Note: the PDK is modified. The flow below ran on IHP SG13G2 with a modified .lib file, in which the cells' delays, pin capacitances and power were randomly rescaled. The results are therefore not those of the original IHP SG13G2. The other PDK files (.lef, .gds, wire RC) are unchanged.

### src/rtl/nand_unit_arbiter.sv
// Round-robin scheduler sharing one registered NAND/INVERT unit between NREQ requesters.
// Latency: request handshake in cycle T, tagged result valid in cycle T+2; one op per 3 cycles at best.
// Backpressure: requesters hold until req_ready; the result is held stable until rsp_ready.
module nand_unit_arbiter #(
  parameter  int NREQ  = 4,
  parameter  int WIDTH = 8,
  localparam int IDW   = $clog2(NREQ)
) (
  input  logic                    clk,
  input  logic                    rst_n,
  input  logic [NREQ-1:0]         req_valid,
  output logic [NREQ-1:0]         req_ready,
  input  logic [NREQ-1:0]         req_op,
  input  logic [NREQ*WIDTH-1:0]   req_a,
  input  logic [NREQ*WIDTH-1:0]   req_b,
  output logic                    rsp_valid,
  input  logic                    rsp_ready,
  output logic [IDW-1:0]          rsp_id,
  output logic [WIDTH-1:0]        rsp_q
);

  typedef enum logic [1:0] {IDLE, EXEC, RESP} state_t;

  state_t           r_state;
  state_t           w_state_nxt;
  logic             r_live;
  logic [IDW-1:0]   r_rr_ptr;
  logic [IDW-1:0]   r_gnt;
  logic             r_op;
  logic [WIDTH-1:0] r_a;
  logic [WIDTH-1:0] r_b;
  logic [WIDTH-1:0] r_rsp_q;
  logic [IDW-1:0]   r_rsp_id;

  logic             w_found;
  logic [IDW-1:0]   w_gnt;
  logic [NREQ-1:0]  w_req_ready;
  logic             w_take;
  logic [WIDTH-1:0] w_result;

  // Marks the first edge after reset release; no grant is offered before it.
  always_ff @(posedge clk or negedge rst_n) begin
    if (!rst_n) r_live <= 1'b0;
    else        r_live <= 1'b1;
  end

  // Round-robin search: first valid requester starting at rr_ptr, wrapping modulo NREQ.
  always_comb begin
    w_found = 1'b0;
    w_gnt   = '0;
    for (int k = 0; k < NREQ; k++) begin
      if (!w_found && req_valid[(int'(r_rr_ptr) + k) % NREQ]) begin
        w_found = 1'b1;
        w_gnt   = IDW'((int'(r_rr_ptr) + k) % NREQ);
      end
    end
  end

  // FSM state register.
  always_ff @(posedge clk or negedge rst_n) begin
    if (!rst_n) r_state <= IDLE;
    else        r_state <= w_state_nxt;
  end

  // FSM next state and the one-hot accept strobe.
  always_comb begin
    w_state_nxt = r_state;
    w_req_ready = '0;
    w_take      = 1'b0;
    unique case (r_state)
      IDLE: begin
        if (r_live && w_found) begin
          w_req_ready[w_gnt] = 1'b1;
          w_take             = 1'b1;
          w_state_nxt        = EXEC;
        end
      end
      EXEC:    w_state_nxt = RESP;
      RESP:    if (rsp_ready) w_state_nxt = IDLE;
      default: w_state_nxt = IDLE;
    endcase
  end

  // The shared evaluation unit: b is ignored for INVERT.
  assign w_result = r_op ? ~r_a : ~(r_a & r_b);

  // Operand capture on accept, result registration in EXEC, pointer advance on completion.
  always_ff @(posedge clk or negedge rst_n) begin
    if (!rst_n) begin
      r_rr_ptr <= '0;
      r_gnt    <= '0;
      r_op     <= 1'b0;
      r_a      <= '0;
      r_b      <= '0;
      r_rsp_q  <= '0;
      r_rsp_id <= '0;
    end else begin
      if (w_take) begin
        r_gnt <= w_gnt;
        r_op  <= req_op[w_gnt];
        r_a   <= req_a[int'(w_gnt)*WIDTH +: WIDTH];
        r_b   <= req_b[int'(w_gnt)*WIDTH +: WIDTH];
      end
      if (r_state == EXEC) begin
        r_rsp_q  <= w_result;
        r_rsp_id <= r_gnt;
      end
      if (r_state == RESP && rsp_ready) begin
        r_rr_ptr <= (r_gnt == IDW'(NREQ-1)) ? '0 : r_gnt + IDW'(1);
      end
    end
  end

  assign req_ready = w_req_ready;
  assign rsp_valid = (r_state == RESP);
  assign rsp_q     = r_rsp_q;
  assign rsp_id    = r_rsp_id;

endmodule

### config.mk
export PLATFORM = ihp-sg13g2
export DESIGN_NAME = nand_unit_arbiter
export DESIGN_NICKNAME = d
export VERILOG_FILES = /design/src/rtl/nand_unit_arbiter.sv
export SDC_FILE = /design/constraint.sdc
export NUM_CORES = 1
export LEC_CHECK = 0
export ABC_AREA = 1
export ABC_CLOCK_PERIOD_IN_PS = 1210
export BUFFER_PORTS_ARGS = -buffer_cell sg13g2_buf_4
export CORE_MARGIN = 18
export CORE_UTILIZATION = 45
export CTS_CLUSTER_DIAMETER = 60
export DETAILED_ROUTE_END_ITERATION = 6
export LIB_FILES = /design/modified/sg13g2_stdcell_typ_1p20V_25C.lib
export PLACE_DENSITY = 0.82
export SLEW_MARGIN = 20
export SYNTH_ARGS = -nofsm -noshare
export SYNTH_HDL_FRONTEND = slang
export SYNTH_SLANG_ARGS = --single-unit
### constraint.sdc
create_clock -name clk -period 1.21 [get_ports clk]
set_input_delay 0.0605 -clock clk [delete_from_list [all_inputs] [get_ports clk]]
set_output_delay 0.0605 -clock clk [all_outputs]
set_load 0.005 [all_outputs]
### ihp-sg13g2_excerpts/config.mk
# Excerpt of ihp-sg13g2/config.mk
# A value set with ?= is a default, which the design's own settings replace.
export DONT_USE_CELLS += \
sg13g2_lgcp_1 \
sg13g2_sighold \
sg13g2_slgcp_1 \
sg13g2_dfrbp_2
export MIN_ROUTING_LAYER    ?= Metal2
export MAX_ROUTING_LAYER    ?= Metal5
### ihp-sg13g2_excerpts/tech.lef
# Excerpt of ihp-sg13g2/lef/sg13g2_tech.lef
LAYER Metal1
  TYPE ROUTING ;
  DIRECTION HORIZONTAL ;
  PITCH 0.42 ;
  WIDTH 0.16 ;
END Metal1
LAYER Metal2
  TYPE ROUTING ;
  DIRECTION VERTICAL ;
  PITCH 0.48 ;
  WIDTH 0.20 ;
END Metal2
LAYER Metal3
  TYPE ROUTING ;
  DIRECTION HORIZONTAL ;
  PITCH 0.42 ;
  WIDTH 0.20 ;
END Metal3
LAYER Metal4
  TYPE ROUTING ;
  DIRECTION VERTICAL ;
  PITCH 0.48 ;
  WIDTH 0.20 ;
END Metal4
LAYER Metal5
  TYPE ROUTING ;
  DIRECTION HORIZONTAL ;
  PITCH 0.42 ;
  WIDTH 0.20 ;
END Metal5
# Excerpt of ihp-sg13g2/lef/sg13g2_stdcell.lef
SITE CoreSite
  CLASS CORE ;
  SIZE 0.48 BY 3.78 ;
END CoreSite
### ihp-sg13g2_excerpts/setRC.tcl
# Excerpt of ihp-sg13g2/setRC.tcl
# kohm/um and pF/um, for estimates until the routed wires are extracted.
set_layer_rc -layer Metal2 -resistance 2.53519E-03 -capacitance 1.69121E-04
set_layer_rc -layer Metal3 -resistance 1.54329E-03 -capacitance 1.82832E-04
set_layer_rc -layer Metal4 -resistance 6.31424E-04 -capacitance 1.66454E-04
set_layer_rc -layer Metal5 -resistance 6.84051E-04 -capacitance 8.57431E-05
set_wire_rc -signal -resistance 2.07259E-03 -capacitance 1.73072E-04
set_wire_rc -clock -resistance 2.48603E-03 -capacitance 1.44812E-04
### ihp-sg13g2_excerpts/modified/cells.lib
/* modified .lib: these are not the original PDK's values */
/* An excerpt, not the whole library; the values are the modified ones that the flow read. Cells:
   for some kinds of gate, the type with the most instances after synthesis (run 1). Some cells of
   the worst setup path after layout (run 1) are included. Delay tables are given for some arcs of
   that path, cut to the rows and columns near its slews and loads. The other tables are samples,
   cut to their first index points. Other cells, attributes and tables are omitted. */
/* /design/modified/sg13g2_stdcell_typ_1p20V_25C.lib (modified) */
library (sg13g2_stdcell_typ_1p20V_25C) {
  delay_model : table_lookup;
  capacitive_load_unit (1,pf);
  leakage_power_unit : "1pW";
  time_unit : "1ns";
  voltage_unit : "1V";
  input_threshold_pct_fall : 50;
  input_threshold_pct_rise : 50;
  nom_voltage : 1.2;
  output_threshold_pct_fall : 50;
  output_threshold_pct_rise : 50;
  slew_lower_threshold_pct_fall : 20;
  slew_lower_threshold_pct_rise : 20;
  slew_upper_threshold_pct_fall : 80;
  slew_upper_threshold_pct_rise : 80;
  power_lut_template (POWER_7x7ds1) {
    variable_1 : input_transition_time;
    variable_2 : total_output_net_capacitance;
  }
  lu_table_template (TIMING_DELAY_7x7ds1) {
    variable_1 : input_net_transition;
    variable_2 : total_output_net_capacitance;
  }
  power_lut_template (passive_POWER_7x1ds1) {
    variable_1 : input_transition_time;
  }
  cell (sg13g2_a21oi_1) {
    area : 9.072;
    cell_leakage_power : 78.9891;
    pin (Y) {
      direction : "output";
      function : "!((A1*A2)+B1)";
      timing () {
        related_pin : "A1";
        timing_sense : negative_unate;
        timing_type : combinational;
        cell_rise (TIMING_DELAY_7x7ds1) {
          index_1 ("0.0186, 0.0966, 0.174");
          index_2 ("0.001, 0.0234");
          values ( \
            "0.0398737, 0.151898", \
            "0.0617506, 0.179488", \
            "0.0737261, 0.202684" \
          );
        }
      }
    }
    pin (A1) {
      direction : "input";
      capacitance : 0.00226044;
    }
    pin (A2) {
      direction : "input";
      capacitance : 0.00228712;
    }
    pin (B1) {
      direction : "input";
      capacitance : 0.00215872;
    }
  }
  cell (sg13g2_buf_2) {
    area : 9.072;
    cell_leakage_power : 150.682;
    pin (X) {
      direction : "output";
      function : "A";
      timing () {
        related_pin : "A";
        timing_sense : positive_unate;
        timing_type : combinational;
        cell_fall (TIMING_DELAY_7x7ds1) {
          index_1 ("0.0186, 0.0966, 0.174");
          index_2 ("0.001, 0.0468");
          values ( \
            "0.0579953, 0.11644", \
            "0.0924623, 0.152142", \
            "0.115123, 0.176612" \
          );
        }
      }
    }
    pin (A) {
      direction : "input";
      capacitance : 0.00251449;
    }
  }
  cell (sg13g2_dfrbpq_1) {
    area : 48.9888;
    cell_leakage_power : 352.256;
    pin (Q) {
      direction : "output";
      function : "IQ";
    }
    pin (CLK) {
      direction : "input";
      capacitance : 0.00274198;
      internal_power () {
        rise_power (passive_POWER_7x1ds1) {
          index_1 ("0.0186, 0.0966, 0.174");
          values ( \
            "0.00883744, 0.0085284, 0.00854952" \
          );
        }
      }
    }
    pin (D) {
      direction : "input";
      capacitance : 0.00140542;
    }
    pin (RESET_B) {
      direction : "input";
      capacitance : 0.00503579;
    }
    ff (IQ,IQN) {
      clear : "RESET_B'";
      clocked_on : "CLK";
      next_state : "D";
    }
  }
  cell (sg13g2_dfrbpq_2) {
    area : 50.8032;
    pin (Q) {
      direction : "output";
      function : "IQ";
      timing () {
        related_pin : "CLK";
        timing_sense : non_unate;
        timing_type : rising_edge;
        cell_rise (TIMING_DELAY_7x7ds1) {
          index_1 ("0.0186, 0.0966, 0.174");
          index_2 ("0.001, 0.0468");
          values ( \
            "0.154081, 0.220105", \
            "0.188626, 0.254642", \
            "0.212258, 0.27826" \
          );
        }
      }
    }
    pin (CLK) {
      direction : "input";
      capacitance : 0.00275127;
    }
    pin (D) {
      direction : "input";
      capacitance : 0.00140905;
    }
    pin (RESET_B) {
      direction : "input";
      capacitance : 0.00507941;
    }
    ff (IQ,IQN) {
      clear : "RESET_B'";
      clocked_on : "CLK";
      next_state : "D";
    }
  }
  cell (sg13g2_inv_1) {
    area : 5.4432;
    cell_leakage_power : 36.5419;
    pin (Y) {
      direction : "output";
      function : "!(A)";
      timing () {
        related_pin : "A";
        timing_sense : negative_unate;
        timing_type : combinational;
        cell_rise (TIMING_DELAY_7x7ds1) {
          index_1 ("0.0186, 0.0966");
          index_2 ("0.001, 0.0234");
          values ( \
            "0.0236494, 0.0976314", \
            "0.0458084, 0.146486" \
          );
        }
      }
    }
    pin (A) {
      direction : "input";
      capacitance : 0.00260938;
    }
  }
  cell (sg13g2_mux2_1) {
    area : 18.144;
    cell_leakage_power : 177.364;
    pin (X) {
      direction : "output";
      function : "(!S*A0)+(S*A1)";
      timing () {
        related_pin : "A0";
        timing_sense : positive_unate;
        timing_type : combinational;
        cell_rise (TIMING_DELAY_7x7ds1) {
          index_1 ("0.0186, 0.0966");
          index_2 ("0.001, 0.0234, 0.039");
          values ( \
            "0.0668757, 0.126655, 0.16423", \
            "0.0969375, 0.156998, 0.194655" \
          );
        }
      }
    }
    pin (A0) {
      direction : "input";
      capacitance : 0.00191858;
    }
    pin (A1) {
      direction : "input";
      capacitance : 0.00199038;
    }
    pin (S) {
      direction : "input";
      capacitance : 0.00348471;
    }
  }
  cell (sg13g2_nand2_1) {
    area : 7.2576;
    cell_leakage_power : 36.5605;
    pin (Y) {
      direction : "output";
      function : "!(A*B)";
      internal_power () {
        related_pin : "B";
        rise_power (POWER_7x7ds1) {
          index_1 ("0.0186, 0.0966");
          index_2 ("0.001, 0.0234");
          values ( \
            "0.00182224, 0.00196007", \
            "0.00167973, 0.0018329" \
          );
        }
      }
    }
    pin (A) {
      direction : "input";
      capacitance : 0.00291479;
    }
    pin (B) {
      direction : "input";
      capacitance : 0.0030079;
    }
  }
  cell (sg13g2_nand3_1) {
    area : 9.072;
    pin (Y) {
      direction : "output";
      function : "!(A*B*C)";
      timing () {
        related_pin : "B";
        timing_sense : negative_unate;
        timing_type : combinational;
        cell_rise (TIMING_DELAY_7x7ds1) {
          index_1 ("0.0966, 0.174, 0.3294");
          index_2 ("0.001, 0.0234, 0.039");
          values ( \
            "0.0410738, 0.0982246, 0.130262", \
            "0.0519338, 0.123412, 0.158807", \
            "0.0661705, 0.162955, 0.206967" \
          );
        }
      }
    }
    pin (A) {
      direction : "input";
      capacitance : 0.00290857;
    }
    pin (B) {
      direction : "input";
      capacitance : 0.00303958;
    }
    pin (C) {
      direction : "input";
      capacitance : 0.00300896;
    }
  }
  cell (sg13g2_nor2_1) {
    area : 7.2576;
    cell_leakage_power : 53.071;
    pin (Y) {
      direction : "output";
      function : "!(A+B)";
      internal_power () {
        related_pin : "B";
        rise_power (POWER_7x7ds1) {
          index_1 ("0.0186, 0.0966");
          index_2 ("0.001, 0.0234");
          values ( \
            "0.00264085, 0.00313479", \
            "0.00254223, 0.00283533" \
          );
        }
      }
    }
    pin (A) {
      direction : "input";
      capacitance : 0.00304068;
    }
    pin (B) {
      direction : "input";
      capacitance : 0.00291906;
    }
  }
  cell (sg13g2_nor2_2) {
    area : 10.8864;
    pin (Y) {
      direction : "output";
      function : "!(A+B)";
      timing () {
        related_pin : "A";
        timing_sense : negative_unate;
        timing_type : combinational;
        cell_fall (TIMING_DELAY_7x7ds1) {
          index_1 ("0.0186, 0.0966");
          index_2 ("0.001, 0.0234");
          values ( \
            "0.0174972, 0.0376045", \
            "0.0361785, 0.0680548" \
          );
        }
      }
    }
    pin (A) {
      direction : "input";
      capacitance : 0.00580332;
    }
    pin (B) {
      direction : "input";
      capacitance : 0.00560432;
    }
  }
  cell (sg13g2_o21ai_1) {
    area : 9.072;
    cell_leakage_power : 67.1192;
    pin (Y) {
      direction : "output";
      function : "!((A1+A2)*B1)";
      timing () {
        related_pin : "A1";
        timing_sense : negative_unate;
        timing_type : combinational;
        cell_rise (TIMING_DELAY_7x7ds1) {
          index_1 ("0.0186, 0.0966, 0.174");
          index_2 ("0.001, 0.0234");
          values ( \
            "0.0494627, 0.165484", \
            "0.0705577, 0.189464", \
            "0.0842742, 0.209986" \
          );
        }
      }
    }
    pin (A1) {
      direction : "input";
      capacitance : 0.00273096;
    }
    pin (A2) {
      direction : "input";
      capacitance : 0.00270589;
    }
    pin (B1) {
      direction : "input";
      capacitance : 0.0025998;
    }
  }
  cell (sg13g2_tiehi) {
    area : 7.2576;
    cell_leakage_power : 44.1302;
    pin (L_HI) {
      direction : "output";
      function : "1";
    }
  }
  cell (sg13g2_xnor2_1) {
    area : 14.5152;
    cell_leakage_power : 83.7498;
    pin (Y) {
      direction : "output";
      function : "!(A^B)";
      timing () {
        related_pin : "B";
        timing_sense : non_unate;
        timing_type : combinational;
        cell_rise (TIMING_DELAY_7x7ds1) {
          index_1 ("0.0186, 0.0966, 0.174");
          index_2 ("0.001, 0.0234, 0.039");
          values ( \
            "0.0405404, 0.154981, 0.2324", \
            "0.0648776, 0.185952, 0.263621", \
            "0.0801409, 0.215427, 0.29393" \
          );
        }
      }
    }
    pin (A) {
      direction : "input";
      capacitance : 0.00432878;
    }
    pin (B) {
      direction : "input";
      capacitance : 0.003918;
    }
  }
}
# results with the modified .lib
Cells and area after synthesis (run 1), for the excerpt's cell types
{ "synth_cell_usage": {"columns": ["cell_type", "count", "total_area_um2"], "rows": [
  ["nand2_1", 60, 435.5],
  ["nor2_1", 47, 341.1],
  ["nand3_1", 46, 417.3],
  ["dfrbpq_1", 34, 1665.6],
  ["o21ai_1", 15, 136.1],
  ["inv_1", 15, 81.6],
  ["a21oi_1", 10, 90.7],
  ["mux2_1", 8, 145.2],
  ["buf_2", 7, 63.5],
  ["nor2_2", 6, 65.3],
  ["xnor2_1", 2, 29.0],
  ["tiehi", 1, 7.3],
  ["other types (12)", 56, 546.1],
  ["total", 307, 4024.3]
]} }

Cell delays on the worst setup path of the routed design (run 1)
With extracted wires. A load is pins plus wire; the timer also models wire resistance, so a delay can differ from the table's value at that load.
{ "layout_launch": {"kind": "register to register", "launch_clk_at_ns": 0.1994} }
{ "layout_arcs": {"columns": ["cell_type", "arc", "edges", "input_wire_delay_ns", "input_transition_ns", "fanout", "load_cap_pF", "cell_delay_ns"], "rows": [
  ["dfrbpq_2", "CLK to Q", "rise to rise", 0.0000, 0.0379, 5, 0.0252, 0.1973],
  ["buf_1", "A to X", "rise to rise", 0.0003, 0.0576, 1, 0.0053, 0.0750],
  ["xnor2_1", "B to Y", "rise to rise", 0.0000, 0.0304, 2, 0.0087, 0.0840],
  ["buf_2", "A to X", "rise to rise", 0.0000, 0.0872, 2, 0.0152, 0.1054],
  ["buf_1", "A to X", "rise to rise", 0.0001, 0.0412, 1, 0.0075, 0.0744],
  ["nand4_1", "C to Y", "rise to fall", 0.0001, 0.0379, 2, 0.0142, 0.1374],
  ["nand3_1", "B to Y", "fall to rise", 0.0002, 0.1337, 2, 0.0079, 0.0660],
  ["buf_4", "A to X", "rise to rise", 0.0001, 0.0486, 1, 0.0107, 0.0901],
  ["buf_8", "A to X", "rise to rise", 0.0001, 0.0277, 3, 0.0150, 0.0625],
  ["nor2_2", "A to Y", "rise to fall", 0.0000, 0.0202, 2, 0.0134, 0.0291],
  ["buf_2", "A to X", "fall to fall", 0.0001, 0.0225, 6, 0.0342, 0.1014],
  ["a21oi_1", "A1 to Y", "fall to rise", 0.0010, 0.0614, 1, 0.0033, 0.0636],
  ["nor2b_1", "B_N to Y", "rise to rise", 0.0000, 0.0463, 1, 0.0104, 0.1029],
  ["nor2_1", "A to Y", "rise to fall", 0.0002, 0.0781, 1, 0.0037, 0.0394]
]} }
{ "layout_capture": {"t_arrival_ns": 1.4303, "t_required_ns": 1.3071, "path_slack_ns": -0.1232} }

# results with the modified .lib
==> results of run 1 <==
[synth_stat cells]
library cell	number	area share, %
tiehi	1	0.18
mux2_1	8	3.6
inv_2	1	0.18
dfrbpq_1	34	41
xnor2_1	2	0.72
a21oi_1	10	2.3
nor2b_2	1	0.32
buf_1	7	1.3
nor2_2	6	1.6
nand2_2	2	0.54
buf_4	1	0.36
xor2_1	1	0.36
nand4_1	2	0.54
nor3_1	14	3.2
inv_4	1	0.27
buf_2	7	1.6
o21ai_1	15	3.4
inv_1	15	2.0
nand3_1	46	10
nor2b_1	19	4.3
nand2_1	60	11
buf_8	2	1.2
nor2_1	47	8.5
nand2b_1	5	1.1
[repair_timing]
item	in CTS	in global routing
hold buffers	1	0
hold endpoints to repair	1	0
gates resized for setup	34	21
setup endpoints to repair	21	22
setup buffers	19	11
pin swaps	16	9
[routing by layer]
layer	global-route usage [%]	part of all wire, %	up-vias
Metal5	0	0	-
Metal4	0.2750	5.4	0
Metal3	13.65	41	90
Metal2	22.83	53	1129
Metal1	-	-	1319
[path summary, 6_finish.rpt]
kind                       slack, ns   endpoint  cells after the start
max                            -0.12     r_b[5]                     13
min                             0.06     r_a[6]                      1
max reg2reg                    -0.12     r_b[5]                     13
min reg2reg                     0.26  rsp_id[1]                      2
max in group asynchronous       0.88   rsp_q[4]                      2
min in group clk                0.08     r_b[4]                      5
[registers in the layout, indices dropped and copies added (netlist names)]
register,cells
r_gnt,2
r_op,1
r_b,8
r_state,2
r_rr_ptr,2
rsp_q,8
r_live,1
r_a,8
rsp_id,2
[worst max-delay path: stages (launching register included)]
cell and delay [ns]:
dfrbpq_2 0.20, buf_1 0.07, xnor2_1 0.08, buf_2 0.11
buf_1 0.07, nand4_1 0.14, nand3_1 0.07, buf_4 0.09
buf_8 0.06, nor2_2 0.03, buf_2 0.10, a21oi_1 0.06
nor2b_1 0.10, nor2_1 0.04
[cell type report]
type	count	share of cell area [%]
Clock buffer	9	2.106
Clock inverter	6	0.5266
Inverter	17	1.609
Multi-Input combinational cell	238	35.49
Sequential cell	34	26.92
Tie cell	1	0.1170
Timing Repair Buffer	151	33.24
[cell families (layout without fill, tap and decap cells)]
kind of cell           count (synthesis)  after routing  synth area share, %
XOR/XNOR                               3              3                1.082
other                                  1              1               0.1803
multiplexers                           8              8                3.607
flip-flops                            34             34                41.39
buffers and inverters                 34            183                6.853
AND/OR/NAND/NOR                      202            202                41.25
AO/OA/AOI/OAI                         25             25                5.636
[metrics by stage]
stage	utilization, %	instance area [sq um]	worst slack, ns	hold WS, ns	TNS (ns)
final	72.66	6202	-0.1232	0.06051	-2.065
after global routing	72.66	6202	-0.2247	0.04674	-3.790
after CTS	70.34	6004	-0.02422	0.05638	-0.08846
after detailed placement	64.75	5527	-0.05911	0.2079	-0.2798
after global placement	64.75	5527	-0.01628	0.2005	-0.01628
after floorplan	-	4024	0.1669	0.1257	0
==> results.yml, run 1 <==
critical_path:
  startpoint_type: "register"
  crit_type: "register to register"
  required_ns: 1.31
  path_max_fanout: 6
  endpoint_kind: "register"
  cp-startpoint: "r_rr_ptr[0]"
  critPathArrivalTime_ns: 1.43
  rr_startpoint: "r_rr_ptr[0]"
sta:
  timing.fmax_mhz: 750.1
  worst_pin_slew_ns: 0.2084
  finClkSkew_ns: 0.005748
  slew_headroom_pct: 91.69
  drv_fanout: 0
  hold_viol_final: 0
  setup_viol: 21
  drv_slew: 0
  rsz0062_at_grt: "yes"
  fin_crit_sh_pct: 110.2
  min_period_ns: 1.333
  setup_ws_ns: -0.1232
drt:
  dr_total_vias: 2538
  via_per_inst: 5.566
  drtIter0Drc: 138
  dr_wl_metal3_um: 4738
  wl_metal2_um: 6086
  wl_per_cell_um: 25.09
  wl_um: 11440
  wl_metal4_um: 618
  antenna_left: 0
  drcViolationCount: 0
  first_pass_iters: 4
placed_design:
  dp_cells: 414
  hpwl_um: 8743
  portBuffers: 89
  gp_congestion: 0.5868
cells_and_area:
  final_cells: 456
  area.sequential_sq_um: 1669
  multi_input_area_sq_um: 2201
  final_common_cell: "buf_4"
  drive_gt1_share_pct: 37.72
  mostFrequentLayoutCells: "buf_4 (100), nand3_1 (46), nand2_1 (43)"
  n_fill_cell: 386
  area_delta_synth_final_pct: 54.10
  num_antenna_cells: 0
  final_nets: 527
min_path:
  hold_class: "input port to asynchronous set/reset pin"
logic_synthesis:
  ys_seq_elements: 34
  netlist_area_sq_um: 4024
  yosys_warnings: 1
  synth.yosys.seq_area_share_pct: 41.39
  synthesis.nets: 382
  synth_cell_types: 24
  avgSynthCellArea_sq_um: 13.11
  syn_inst: 307
floorplan:
  num_rows: 24
  core_area_sq_um: 8535
  dieArea_sq_um: 17050
  fp.dieH_um: 130.6
  start_util_pct: 47.15
  io_pins: 90
  fp.dieW_um: 130.6
  n_tap_cell: 0
clock_tree:
  insertion_delay_ns: 0.20
  cts_tree: "done"
  clk_pin_slew_ns: 0.04
  cts-root-buf: "buf_4"
  numCtsBuffers: 9
  cts_buffer_depth: 2
  clock-sinks: 34
  ctsHtreeMaxLevel: 3
run_status:
  status: "complete, but fails checks"
  violations: "setup timing"
grt:
  grt_pass1_vias: 2518
  grtUsageTotal_pct: 8.881
  overflow: 0
  grt_antenna_before_repair: 0
  grt_max_degree: 9
  grt_pass1_wl_um: 16930
flow_run:
  maxCapViolations: 0
Power of run 1 is left out: the tool's default activity adds up to more than one toggle a clock period on the data nets, which glitch-free logic cannot reach.
==> run 2: changes to the inputs <==
ABC_CLOCK_PERIOD_IN_PS = 1700   (was 1210)
clock period = 1.7 ns   (was 1.21 ns; I/O delays follow)
# results with the modified .lib
==> results.yml, run 2 (same netlist as run 1, synthesis figures left out) <==
critical_path:
  path_cells: "buf_2 -> nor2_1 -> nor3_1 -> nor2_1 -> nand2_1 -> nand3_1 -> nand2_2 -> buf_1 -> buf_2 -> nand2_2 -> nor2_1 -> buf_4"
  r2r_slack_ns: 0.30
  required_ns: 1.62
  path_common_cell: "nor2_1"
  cp_slowest_cell: "dfrbpq_2"
  endpoint_kind: "primary output"
  crit_type: "register to primary output"
  path_max_fanout: 8
  critPathArrivalTime_ns: 1.42
  startpoint_type: "register"
  critical-path-max-stage-delay_ns: 0.21
  critPathBufInv: 4
  critPathTopFamily: "simple AND/OR/NAND/NOR gates"
min_path:
  hold_class: "input port to register"
sta:
  slew_headroom_pct: 92.12
  tns_ns: 0
  whs_ns: 0.01999
  drv_slew: 0
  min_period_ns: 1.501
  timing.fmax_mhz: 666.4
  setup_ws_ns: 0.1994
  worst_pin_slew_ns: 0.1977
  drv_fanout: 0
  rsz0062_at_grt: "no"
  setup_viol: 0
  hold_viol_final: 0
  fin_crit_sh_pct: 88.27
  finClkSkew_ns: 0.003644
grt:
  grt_use_metal2_pct: 20.60
  grt_pass1_vias: 2445
  overflow: 0
  grt_use_metal3_pct: 12.58
  grt_antenna_before_repair: 0
  metal4_usage_pct: 0
  grt_pass1_wl_um: 15490
  top_usage_layer: "Metal2"
  grt_max_degree: 9
  grtUsageTotal_pct: 8.039
clock_tree:
  ctsHtreeMaxLevel: 3
  cts_buffer_depth: 2
  numCtsBuffers: 9
  clock-sinks: 34
  insertion_delay_ns: 0.20
  ctsHoldBuffers: 0
  clk_pin_slew_ns: 0.04
  cts_tree: "done"
  cts-root-buf: "buf_4"
floorplan:
  io_pins: 90
  num_rows: 24
  fp.dieW_um: 130.6
  start_util_pct: 47.15
  core_area_sq_um: 8535
  n_tap_cell: 0
  dieArea_sq_um: 17050
  fp.dieH_um: 130.6
drt:
  via_per_inst: 5.414
  dr_total_vias: 2290
  first_pass_iters: 4
  wl_um: 9788
  wl_per_cell_um: 23.14
  drcViolationCount: 0
  antenna_left: 0
  drtIter0Drc: 119
run_status:
  status: "complete, no violations"
flow_run:
  maxCapViolations: 0
pwr:
  finalPower_mw: 4.093
  power_density_nw_per_um2: 741.6
  leakage_nw: 165.4
  peakVddDrop_mv: 6.801
cells_and_area:
  drive_gt1_share_pct: 26.48
  area_delta_synth_final_pct: 37.15
  final_common_cell: "buf_4"
  final_nets: 494
  num_antenna_cells: 0
  mostFrequentLayoutCells: "buf_4 (98), nand2_1 (60), nor2_1 (47)"
placed_design:
  hpwl_um: 8315
  portBuffers: 89
  pre_cts_ws_ns: 0.2364
  gp_congestion: 0.6006
[run 2: repair_timing]
action                     CTS  global route
setup endpoints to repair    0             4
setup buffers                0             0
gates resized for setup      0             3
[run 2: worst paths after layout]
| path | depth (start not counted) | to | start |
|---|---|---|---|
| min in group asynchronous | 1 | rsp_q[0] | rst_n |
| worst min register to register | 2 | rsp_id[0] | rsp_id[0] |
| worst max register to register | 12 | r_b[3] | r_rr_ptr[0] |
| worst min-delay path | 2 | r_state[1] | rsp_ready |
| max in group asynchronous | 3 | r_gnt[0] | rst_n |
| worst max-delay path | 12 | req_ready[0] | r_rr_ptr[0] |
[run 2: area by class of cell]
cell class / count / area (sq um)
multi-input cells: 238 / 2076
tie cells: 1 / 7.258
inverters: 17 / 99.79
fillers: 471 / 3016
flip-flops and latches: 34 / 1667
clock inverters: 6 / 32.66
clock buffers: 9 / 130.6
repair buffers: 118 / 1506
[run 2: per-stage QoR]
| stage | cells | utilization [%] | instance area (sq um) |
|---|---|---|---|
| 6_report | 423 | 64.67 | 5519 |
| 5_1_grt | 423 | 64.67 | 5519 |
| 4_1_cts | 423 | 64.60 | 5514 |
| 3_5_place_dp | 408 | 62.69 | 5351 |
| 3_3_place_gp | 408 | 62.69 | 5351 |
| 2_1_floorplan | 307 | - | 4024 |
[run 2: report_power, final]
part	internal (mW)	switching, mW
sequential	1.30	0.138
combinational	1.02	1.26
clock	0.193	0.179
total	2.52	1.58
[run 2: per-layer routing]
metal	vias up	wire length, um
Metal5	-	0
Metal4	0	343
Metal3	60	4319
Metal2	984	5125
Metal1	1246	-
Power figures use the tool's default switching activity.
==> run 3: changes to the inputs <==
ABC_CLOCK_PERIOD_IN_PS = 1450   (was 1700)
clock period = 1.45 ns   (was 1.7 ns; I/O delays follow)
# results with the modified .lib
==> results.yml, run 3 (same netlist as run 1, synthesis figures left out) <==
sta:
  whs_ns: 0.06413
  tns_ns: 0
  worst_pin_slew_ns: 0.2180
  finClkSkew_ns: 0.003882
  timing.fmax_mhz: 752.2
  drv_fanout: 0
  min_period_ns: 1.329
  slew_headroom_pct: 91.31
  setup_viol: 0
  drv_slew: 0
  fin_crit_sh_pct: 91.68
  hold_viol_final: 0
placed_design:
  dp_cells: 409
  gp_congestion: 0.6044
  hpwl_um: 8419
  portBuffers: 89
  dpl-instance-area_sq_um: 5385
critical_path:
  path_common_cell: "buf_4"
  critPathArrivalTime_ns: 1.26
  cp_slowest_cell: "dfrbpq_2"
  critical-path-max-stage-delay_ns: 0.21
  endpoint_kind: "primary output"
  path_cells: "buf_1 -> xnor2_1 -> nor2_1 -> nor2_2 -> nand2_1 -> nand3_1 -> nand2_2 -> buf_4 -> buf_4 -> nand2_2 -> nor2_1 -> buf_4"
  startpoint_type: "register"
  r2r_cells: 12
  path_max_fanout: 6
  crit_type: "register to primary output"
  required_ns: 1.38
cells_and_area:
  final_nets: 498
  final_cells: 427
  drive_gt1_share_pct: 28.81
  final_common_cell: "buf_4"
  mostFrequentLayoutCells: "buf_4 (101), nand2_1 (59), nor2_1 (46), nand3_1 (46), dfrbpq_1 (33)"
  area_delta_synth_final_pct: 39.95
  postLayoutCellArea_sq_um: 5632
  num_antenna_cells: 0
flow_run:
  maxCapViolations: 0
grt:
  grtUsageTotal_pct: 8.251
  grt_antenna_before_repair: 0
  grt_pass1_wl_um: 15670
  grt_max_degree: 9
  overflow: 0
  grt_pass1_vias: 2490
clock_tree:
  numCtsBuffers: 9
  ctsHtreeMaxLevel: 3
  cts_buffer_depth: 2
  cts_tree: "done"
  insertion_delay_ns: 0.20
  clk_pin_slew_ns: 0.04
  cts-root-buf: "buf_4"
  clock-sinks: 34
drt:
  antenna_left: 0
  wl_metal2_um: 5134
  first_pass_iters: 4
  dr_wl_metal3_um: 4510
  via_per_inst: 5.628
  drtIter0Drc: 148
  wl_per_cell_um: 23.30
  wl_um: 9949
  dr_total_vias: 2403
  wl_metal4_um: 305
  drcViolationCount: 0
floorplan:
  io_pins: 90
  dieArea_sq_um: 17050
  fp.dieH_um: 130.6
  core_area_sq_um: 8535
  start_util_pct: 47.15
  fp.dieW_um: 130.6
  n_tap_cell: 0
  num_rows: 24
run_status:
  status: "complete, no violations"
min_path:
  hold_class: "input port to asynchronous set/reset pin"
-- run 3: cell types whose count changed in the layout (fill, tap and decap cells not counted), moves of 2 or more --
cell,before,now
buf_2,2,5
buf_8,0,2
buf_1,27,22
buf_4,98,101
-- run 3: path summary, 6_finish.rpt --
| path | start | endpoint | slack [ns] |
|---|---|---|---|
| setup / recovery | r_rr_ptr[0] | req_ready[0] | 0.12 |
| hold / removal | rst_n | r_b[1] | 0.06 |
| setup reg to reg | r_rr_ptr[0] | r_b[0] | 0.19 |
| hold reg to reg | r_op | r_op | 0.26 |
| max in group asynchronous | rst_n | r_b[3] | 1.11 |
| min in group clk | req_op[3] | r_op | 0.10 |
-- run 3: per-stage QoR --
step	util (%)	worst slack (ns)
floorplan	-	0.4069
global placement	63.10	0.1695
detailed placement	63.10	0.06545
CTS	65.24	0.03026
global route	65.99	-0.002962
finish	65.99	0.1207
-- run 3: final cells by class --
type                            instances  area, sq um
Fill cell                             458         2903
Multi-Input combinational cell        238         2087
Sequential cell                        34         1667
Timing Repair Buffer                  122         1604
Clock buffer                            9        130.6
Inverter                               17        103.4
Clock inverter                          6        32.66
Tie cell                                1        7.258
-- run 3: worst max-delay path, delay by kind of cell, from the launching register on --
kind / cells / cell delay [ns]
buffers and inverters: 4 / 0.37
xor gates and xnor gates: 1 / 0.11
DFF: 1 / 0.21
and+or+nand+nor: 7 / 0.38
-- run 3: timing repair --
item | in CTS | in global routing
hold buffers | 1 | 0
hold endpoints to repair | 1 | 0
setup buffers | 0 | 2
setup endpoints to repair | 1 | 6
pin swaps | 0 | 1
resized for setup | 2 | 12
-- run 3: layer usage --
layer | share of wire [%] | GRT usage, % | vias up
Metal1 | - | - | 1258
Metal2 | 52 | 20.57 | 1083
Metal3 | 45 | 13.34 | 62
Metal4 | 3.1 | 0 | 0
Metal5 | 0 | 0 | -
Power of run 3 is left out for the same reason.
